### src/rtl/dec_timer_reg_pkg.sv
// Shared types and defaults for the down-counting timer register.
package dec_timer_reg_pkg;

    localparam int DEFAULT_WIDTH = 8;

    typedef enum logic [1:0] {
        IDLE = 2'd0,
        RUN  = 2'd1,
        DONE = 2'd2
    } timer_state_t;

endpackage

### src/rtl/dec_timer_reg.sv
// Loadable down-counter: manual load/decrement in IDLE, or timed countdown
// with a one-cycle done pulse on expiry and optional automatic reload.
module dec_timer_reg
    import dec_timer_reg_pkg::*;
#(
    parameter int WIDTH       = DEFAULT_WIDTH,
    parameter bit AUTO_RELOAD = 1'b0
) (
    input  logic             clk,
    input  logic             rst,
    input  logic             ld,
    input  logic             dec,
    input  logic             start,
    input  logic             stop,
    input  logic [WIDTH-1:0] in,
    output logic [WIDTH-1:0] out,
    output logic             busy,
    output logic             zero,
    output logic             done
);

    timer_state_t     state_reg, state_next;
    logic [WIDTH-1:0] out_reg, out_next;
    logic [WIDTH-1:0] reload_reg, reload_next;
    logic [WIDTH-1:0] load_val;

    // Value the count takes this cycle if no arithmetic happens: ld wins over hold.
    assign load_val = ld ? in : out_reg;

    always_comb begin
        state_next  = state_reg;
        out_next    = out_reg;
        reload_next = reload_reg;

        if (stop) begin
            state_next = IDLE;
            out_next   = load_val;
        end else begin
            case (state_reg)
                IDLE: begin
                    if (start) begin
                        out_next    = load_val;
                        reload_next = load_val;
                        state_next  = (load_val != '0) ? RUN : DONE;
                    end else if (ld) begin
                        out_next = in;
                    end else if (dec) begin
                        out_next = out_reg - WIDTH'(1);
                    end
                end
                RUN: begin
                    if (ld) begin
                        out_next = in;
                    end else if (out_reg <= WIDTH'(1)) begin
                        // Expiry: clamp at zero so the count never wraps while running.
                        out_next   = '0;
                        state_next = DONE;
                    end else begin
                        out_next = out_reg - WIDTH'(1);
                    end
                end
                DONE: begin
                    if (AUTO_RELOAD) begin
                        out_next   = ld ? in : reload_reg;
                        state_next = (out_next != '0) ? RUN : DONE;
                    end else begin
                        out_next   = load_val;
                        state_next = IDLE;
                    end
                end
                default: begin
                    state_next = IDLE;
                end
            endcase
        end
    end

    always_ff @(posedge clk) begin
        if (rst) begin
            state_reg  <= IDLE;
            out_reg    <= '0;
            reload_reg <= '0;
        end else begin
            state_reg  <= state_next;
            out_reg    <= out_next;
            reload_reg <= reload_next;
        end
    end

    assign out  = out_reg;
    assign busy = (state_reg != IDLE);
    assign done = (state_reg == DONE);
    assign zero = (out_reg == '0);

endmodule

### config.mk
export PLATFORM = asap7
export DESIGN_NAME = dec_timer_reg
export DESIGN_NICKNAME = d
export VERILOG_FILES = /design/src/rtl/dec_timer_reg_pkg.sv /design/src/rtl/dec_timer_reg.sv
export SDC_FILE = /design/constraint.sdc
export NUM_CORES = 1
export LEC_CHECK = 0
export BUFFER_PORTS_ARGS = -buffer_cell BUFx2_ASAP7_75t_R
export CORE_AREA = 2 2 7 7.2
export CORNER = TC
export DETAILED_ROUTE_END_ITERATION = 6
export DIE_AREA = 0 0 9 9.2
export PLACE_DENSITY = 0.82
export SYNTH_ARGS = -nofsm -noshare
export SYNTH_HDL_FRONTEND = slang
export SYNTH_SLANG_ARGS = --single-unit
### constraint.sdc
# times in ps, capacitances in fF
create_clock -name clk -period 760 [get_ports clk]
set_clock_uncertainty 10 [all_clocks]
set_input_delay 76 -clock clk [delete_from_list [all_inputs] [get_ports clk]]
set_output_delay 76 -clock clk [all_outputs]
set_load 2 [all_outputs]
==> metrics list, run 1 <==
- Outcome: complete, no violations
- Peak supply drop: 1.284 mV
- Measured along the x axis, the die boundary spans 9 µm.
- Avg Cell Area, Syn: 0.1139 µm²
- Number of buffer cells added on primary ports: 24
- Post-synthesis net count: 133
- CP arrival: 236 ps
- The congestion estimate from routability-driven global placement came to 0.5556.
- The worst path uses 42.41% of the clock period.
* Wire length of the first global-routing pass: 532 µm
- Average routed wire per standard cell: 1.892 µm
- Total number of nets in the final design: 155
- Initial cell density of the core: 56.77%
- Top-Level Pins: 25
- Total number of H-tree levels: 1
- Buffers inserted during clock tree synthesis total 3.
- Summing all multi-input logic gate instances after layout gives 9.360 µm².
- Max capacitance violation total: 0
* Hold Buf Count CTS: 0
- The number of placed instances, taps included, is 172.
* Total Routing Usage GR: 4.922%
* Resized cells post-CTS: 0
- Number of distinct library cell variants in the gate-level netlist after synthesis: 29
- For this run, the number of standard cells in the final layout without fillers is 176.
- Summing every instance area after synthesis gives 13.56 µm².
* Slowest cell on the critical path: DFFHQNx1_ASAP7_75t_R
- Among all flip-flop cells after synthesis, the most frequent one is DFFHQNx1_ASAP7_75t_R.
- In the final layout, flip-flops and latches occupy 2.916 µm².
- Kind of cell adding the most delay to the critical path: simple AND/OR/NAND/NOR gates
- The detail route stage leaves a number of antenna-violating nets equal to 0.
- In this run, synthesis produced a sequential element count of 10.
- The number of global-route vias before repair was 1,126.
- Summed over all nets, wire length on M3 after detailed routing comes to 151 µm.
- Overflow left after global routing: 0
* Clock Root Buffer: BUFx2_ASAP7_75t_R
- Worst hold slack: 51.67 ps
- For the pin with the worst max-slew slack, the measured transition is 83.55 ps.
* Number of placement rows: 18
* Instance count of the mapped netlist: 119
- The worst path needs 322.3 ps of the cycle, external delays included.
- Once detailed placement completed, the half-perimeter wirelength came to 267.6 µm.
- Fraction of final layout cells sized beyond drive strength 1: 36.43%
- The clock passes through at most 2 buffers.
- Sorting the synthesized cells by area gives the leading types as DFFHQNx1_ASAP7_75t_R, AO21x1_ASAP7_75t_R, AOI21x1_ASAP7_75t_R.
- The repair_antennas step left the layout with diodes totalling 0.
* Peak fanout along the critical path: 8
* Share of the synthesized area in the top cell type: 21.51%
* Post-CTS Setup Inserts: 0
* Ordered list of cells on the worst path: AND5x1, AND3x4, BUFx2
* Router iterations before antenna repair: 2
* Area growth from synthesis to layout: 18.61%
- Highest achievable clock rate: 3102 MHz
- The max-slew violation count was 0.
- Summing over every cut layer, the via total after detailed routing is 1,203.
- Number of sinks handled by clock tree synthesis: 10
* Clock latency of the later-clocked register in the worst-skew pair: 40 ps
- TritonCTS built the clock tree.
- Count of synthesis-stage warnings from yosys: 1
- Pwr Total: 0.00005504 W
* Final hold violations: 0
* Post-Route Setup TNS: 0 ps
* Filler cells: 137
* Chip Height: 9.200 µm
- By startpoint and endpoint, the worst setup path is classified as reg -> out.
- RSZ-0062 raised after global routing: no
- For this run, design rule violations remaining after detail routing come to 0.
* Clock slew at the register clock pins of the worst setup and hold paths: 22 ps
- In the routed layout, each cell is associated on average with a via count of 6.835.
- Summed over all layers, the routed wires come to 333 µm.
* Power density over cell area: 3423 nW/µm²
* Kind of start point of the critical path: flop
* Detailed Route Iter0 Violations: 47
- The register with the most flip-flops in the layout has 8 of them.
* Cell accounting for the most synthesized area: DFFHQNx1_ASAP7_75t_R
- CP Data Required Time: 674 ps
* Pin count of the biggest net entering global routing: 22
- The number of buffers and inverters on the critical path is 1.
* M4 wire length: 51 µm
- FFs w/ async S/R, synth: 0%
- In this run the static leakage power is 12.60 nW.
- Class of the tightest hold or removal check: in -> reg
- Die footprint: 82.80 µm²
* Longest individual stage delay on the worst path: 80 ps
- Setup violations remaining at the end of the flow were counted as 0.
* Area inside the core boundary: 23.88 µm²
- Wire length on M2: 117 µm
- Max-Slew Margin vs Limit: 73.89%
* Sequential element share of the synthesized area: 21.51%
- The worst setup path is captured at an output pin.
synthesized netlist by cell type, types with 2 or more instances:
| library cell | count |
|---|---|
| OR2x2_ASAP7_75t_R | 2 |
| NOR2x1_ASAP7_75t_R | 2 |
| AOI221x1_ASAP7_75t_R | 4 |
| AND2x2_ASAP7_75t_R | 4 |
| AND4x1_ASAP7_75t_R | 2 |
| AND5x1_ASAP7_75t_R | 2 |
| AO21x1_ASAP7_75t_R | 13 |
| BUFx2_ASAP7_75t_R | 4 |
| AOI21x1_ASAP7_75t_R | 7 |
| NAND2x1_ASAP7_75t_R | 9 |
| BUFx3_ASAP7_75t_R | 2 |
| OR3x1_ASAP7_75t_R | 8 |
| INVx1_ASAP7_75t_R | 14 |
| DFFHQNx1_ASAP7_75t_R | 10 |
| OA211x2_ASAP7_75t_R | 4 |
| AOI211x1_ASAP7_75t_R | 2 |
| OA21x2_ASAP7_75t_R | 7 |
| OR5x1_ASAP7_75t_R | 6 |
| AND3x1_ASAP7_75t_R | 7 |
worst reg2reg max path: cells and delay by family (launching register included):
kind            cells  stage delay [ps]
simple gates        2               97
buf+inv             1               22
flops               1               87
compound gates      2               54
where the power goes:
group | switching (W) | total [W] | internal, W
Sequential | 0.00000281 | 0.0000203 | 0.0000175
Clock | 0.00000575 | 0.0000122 | 0.00000643
Combinational | 0.0000114 | 0.0000225 | 0.0000112
cells by family after synthesis:
family / count (synthesis) / synth area share (%)
AND/OR/NAND/NOR: 45 / 32.37
AO/OA/AOI/OAI: 41 / 35.48
buffers and inverters: 22 / 9.462
flip-flops: 10 / 21.51
XOR/XNOR: 1 / 1.183
path summary, 6_finish.rpt:
check / to / start / slack, ps / cells past startpoint
setup / recovery: zero / out[2] / 438 / 3
hold / removal: out[1] / rst / 52 / 2
setup reg to reg: out[4] / state_reg[0] / 487 / 5
hold reg to reg: out[3] / out[3] / 68 / 1
stage by stage:
stage | cell area, µm² | util, % | setup WS [ps]
floorplan | 13.56 | - | 500.2
global placement | 15.75 | 65.93 | 466.7
detailed placement | 15.75 | 65.93 | 463.6
CTS | 16.08 | 67.34 | 438.6
global route | 16.08 | 67.34 | 432.2
finish | 16.08 | 67.34 | 437.7
placed cells by master (no fill, tap or decap), types with 2 or more instances in the layout:
master	n
NOR2x1_ASAP7_75t_R	2
NAND2x1_ASAP7_75t_R	9
OA21x2_ASAP7_75t_R	7
AND2x2_ASAP7_75t_R	4
OA211x2_ASAP7_75t_R	4
AOI211x1_ASAP7_75t_R	2
INVx1_ASAP7_75t_R	14
AOI221x1_ASAP7_75t_R	4
AND4x1_ASAP7_75t_R	2
OR5x1_ASAP7_75t_R	6
OR2x2_ASAP7_75t_R	2
DFFHQNx1_ASAP7_75t_R	10
AND3x1_ASAP7_75t_R	7
OR3x1_ASAP7_75t_R	8
BUFx2_ASAP7_75t_R	27
AO21x1_ASAP7_75t_R	13
AOI21x1_ASAP7_75t_R	7
AND5x1_ASAP7_75t_R	2
area by class of cell:
cell class | instances | share of cell area [%]
repair buffers | 24 | 10.88
clock buffers | 4 | 2.085
inverters | 15 | 4.170
multi-input cells | 87 | 58.21
flip-flops and latches | 10 | 18.13
well taps | 36 | 6.528
metal layers:
| layer | GRT usage, % | vias up | part of all wire (%) |
|---|---|---|---|
| M7 | 0 | - | 0 |
| M6 | 0 | 0 | 0 |
| M5 | 1.600 | 0 | 3.6 |
| M4 | 2.915 | 13 | 15 |
| M3 | 8.956 | 100 | 45 |
| M2 | 10.70 | 610 | 35 |
| M1 | - | 480 | - |
Note: power is estimated with default switching activity, not from simulation.
==> run 2, diff against run 1 <==
Settings changed: CORE_AREA 2 2 7 7.2 to 2 2 7.2 7.4, DIE_AREA 0 0 9 9.2 to 0 0 9.2 9.4, PLACE_DENSITY 0.82 to 0.77.
Clock period 760 ps to 330 ps, I/O delays scaled along.
==> metrics list, run 2 (synthesis gave the netlist of run 1 again) <==
- The number of buffers on the longest clock path is 2 (unchanged).
* Area used by multi-input combinational logic: 9.360 µm² (unchanged)
- Chip Height: 9.400 µm (was 9.200 µm)
* Peak supply drop: 3.631 mV (was 1.284 mV)
* Most common cell after layout, fill and taps aside: BUFx2_ASAP7_75t_R (unchanged)
- Wire length of the first global-routing pass: 551 µm (was 532 µm)
* Nature of the critical path endpoint: output pin (unchanged)
- Overflow left after global routing: 0 (unchanged)
- Number of placement rows: 19 (was 18)
* Clock Root Buffer: BUFx2_ASAP7_75t_R (unchanged)
- Total count of max-transition violations in the final report: 0 (unchanged)
* Worst-case reg-to-reg path depth: 5 (unchanged)
* Post-DP HPWL: 263 µm (was 267.6 µm)
- Router iterations before antenna repair: 2 (unchanged)
* Number of global-route vias before repair: 1,140 (was 1,126)
- Total Routing Usage GR: 4.818% (was 4.922%)
- The category of the critical setup timing path is reg -> out (unchanged).
- Combined flip-flop and latch cell area: 2.916 µm² (unchanged)
- Kind of start point of the critical path: flop (unchanged)
- Total number of nets in the final design: 156 (was 155)
- The clock latency at the later pin of the worst-skew pair was 39 ps (was 40 ps).
- Top-Level Pins: 25 (unchanged)
- The total power came to 0.0001207 W (was 0.00005504 W).
- Critical path depth: 3 (unchanged)
* Detailed Route Iter0 Violations: 24 (was 47)
* Non-Filler Cell Area, Final: 16.11 µm² (was 16.08 µm²)
- Share of the clock period used by the worst path: 85.25%
- Area growth from synthesis to layout: 18.82% (was 18.61%)
- CP arrival: 238 ps (was 236 ps)
* Total wire length after detailed routing: 341 µm (was 333 µm)
- Die footprint: 86.48 µm² (was 82.80 µm²)
- The highest fanout seen on the critical path came to 8 (unchanged).
* Clock slew at the register clock pins of the worst setup and hold paths: 20 ps (was 22 ps)
- The CTS tree is built (unchanged).
- The fraction of final layout cells sized beyond drive strength 1 came to 36.43% (unchanged).
- Resized cells post-CTS: 0 (unchanged)
- Transition time of the tightest slew-check pin: 79.61 ps (was 83.55 ps)
* Class of the tightest hold or removal check: in -> reg (unchanged)
- The area inside the core boundary was 26.32 µm² (was 23.88 µm²).
* Count of buffering cells on the critical path with inverters included: 1 (unchanged)
* Setup slack of the critical path after layout: 48.67 ps (was 437.7 ps)
- The number of fill cells was 167 (was 137).
- The count of hold buffers inserted by post-cts repair came to 0 (unchanged).
- Leakage power summed over all cells: 12.57 nW (was 12.60 nW)
- Outcome: complete, no violations (unchanged).
- Max capacitance violation total: 0 (unchanged)
- Ordered list of cells on the worst path: AND5x1, AND3x4, BUFx2 (unchanged)
- The number of flip-flops under the largest register name is 8 (unchanged).
- Max-Slew Margin vs Limit: 75.12% (was 73.89%)
- Post-detailed-placement cell area: 15.89 µm² (was 15.75 µm²)
* CP Data Required Time: 287 ps (was 674 ps)
- Final hold violations: 0 (unchanged)
- The top cell family by delay on the critical path is simple AND/OR/NAND/NOR gates (unchanged).
- Most used cells in the layout excluding fill and tap cells: BUFx2_ASAP7_75t_R, INVx1_ASAP7_75t_R, AO21x1_ASAP7_75t_R, DFFHQNx1_ASAP7_75t_R, NAND2x1_ASAP7_75t_R (unchanged).
- The final-report setup violation count came to 0 (unchanged).
* Die Span X: 9.200 µm (was 9 µm)
- The number of vias per cell after detailed routing is 6.893 (was 6.835).
- Pin count of the biggest net entering global routing: 20 (was 22)
- The total via count in the routed design came to 1,227 (was 1,203).
* Post-place setup slack: 60.99 ps (was 463.6 ps)
* Layout Cells excl Fill: 178 (was 176)
- Number of buffers added by the clock tree synthesis step: 3 (unchanged)
- For the finished layout, the period the worst path requires is 281.3 ps.
- Number of sinks handled by clock tree synthesis: 10 (unchanged)
* Slowest cell on the critical path: DFFHQNx1_ASAP7_75t_R (unchanged)
- For this run, the top clock speed supported by timing is 3555 MHz.
- The total placed cells including tap cells is 175 (was 172).
- Initial cell density of the core: 51.52% (was 56.77%)
- ANT nets after route: 0 (unchanged)
- The total number of H-tree levels came to 1 (unchanged).
* Number of remaining DRC errors: 0 (unchanged)
- Post-CTS Setup Inserts: 0 (unchanged)
* Power density over cell area: 7490 nW/µm² (was 3423 nW/µm²)
- Longest individual stage delay on the worst path: 81 ps (was 80 ps)
* Post-Route Setup TNS: 0 ps (unchanged)
- The final estimated routing congestion in global placement came to 0.5159 (was 0.5556).
- The number of inserted diodes is 0 (unchanged).
- The number of I/O port buffers was 24 (unchanged).
* Average routed wire per standard cell: 1.916 µm (was 1.892 µm)
- RSZ-0062 raised after global routing: no (unchanged).
- The worst hold path cell count was 2 (unchanged).
==> run 2: cell types whose count changed in the layout (fill, tap and decap cells not counted) <==
cell	previous run	this run
BUFx3_ASAP7_75t_R	0	1
BUFx4f_ASAP7_75t_R	1	0
==> run 2: metrics by stage <==
| step | util [%] | hold WS (ps) |
|---|---|---|
| 2_1_floorplan | - | 49.18 |
| 3_3_place_gp | 60.39 | 55.04 |
| 3_5_place_dp | 60.39 | 56.19 |
| 4_1_cts | 61.22 | 11.09 |
| 5_1_grt | 61.22 | 11.08 |
| 6_report | 61.22 | 10.85 |
==> run 2: final cells by class <==
cell class / count / share of cell area (%)
sequential: 10 / 18.10
timing repair buffer: 25 / 11.40
clock buffer: 3 / 1.357
inverter: 15 / 4.163
multi-input combinational: 87 / 58.10
tap: 38 / 6.878
==> run 2: final timing paths <==
| kind | end | start | slack [ps] |
|---|---|---|---|
| worst min register to register | out[5] | out[5] | 64 |
| worst min-delay path | out[1] | rst | 11 |
| worst max-delay path | zero | out[2] | 49 |
| worst max register to register | out[4] | state_reg[0] | 57 |
==> run 2: metal layers <==
layer / routed length (µm) / vias up / global-route usage [%]
M1: - / 481 / -
M2: 127 / 650 / 10.13
M3: 165 / 79 / 9.551
M4: 33 / 17 / 2.204
M5: 14 / 0 / 1.472
M6: 0 / 0 / 0
M7: 0 / - / 0
==> run 2: worst reg2reg max path: stages, from the launching register on <==
cell and delay (ps):
DFFHQNx1_ASAP7_75t_R 85, INVx2_ASAP7_75t_R 21, OR5x1_ASAP7_75t_R 53, NAND2x1_ASAP7_75t_R 45, AO32x1_ASAP7_75t_R 43, AOI211x1_ASAP7_75t_R 12
==> run 2: power breakdown <==
group / switching, W / internal, W / leakage, nW / total, W
registers: 0.00000636 / 0.0000404 / 2.25 / 0.0000468
clock network: 0.0000122 / 0.00000937 / 0.205 / 0.0000216
logic: 0.0000263 / 0.0000260 / 10.1 / 0.0000523
total: 0.0000449 / 0.0000758 / 12.6 / 0.000121
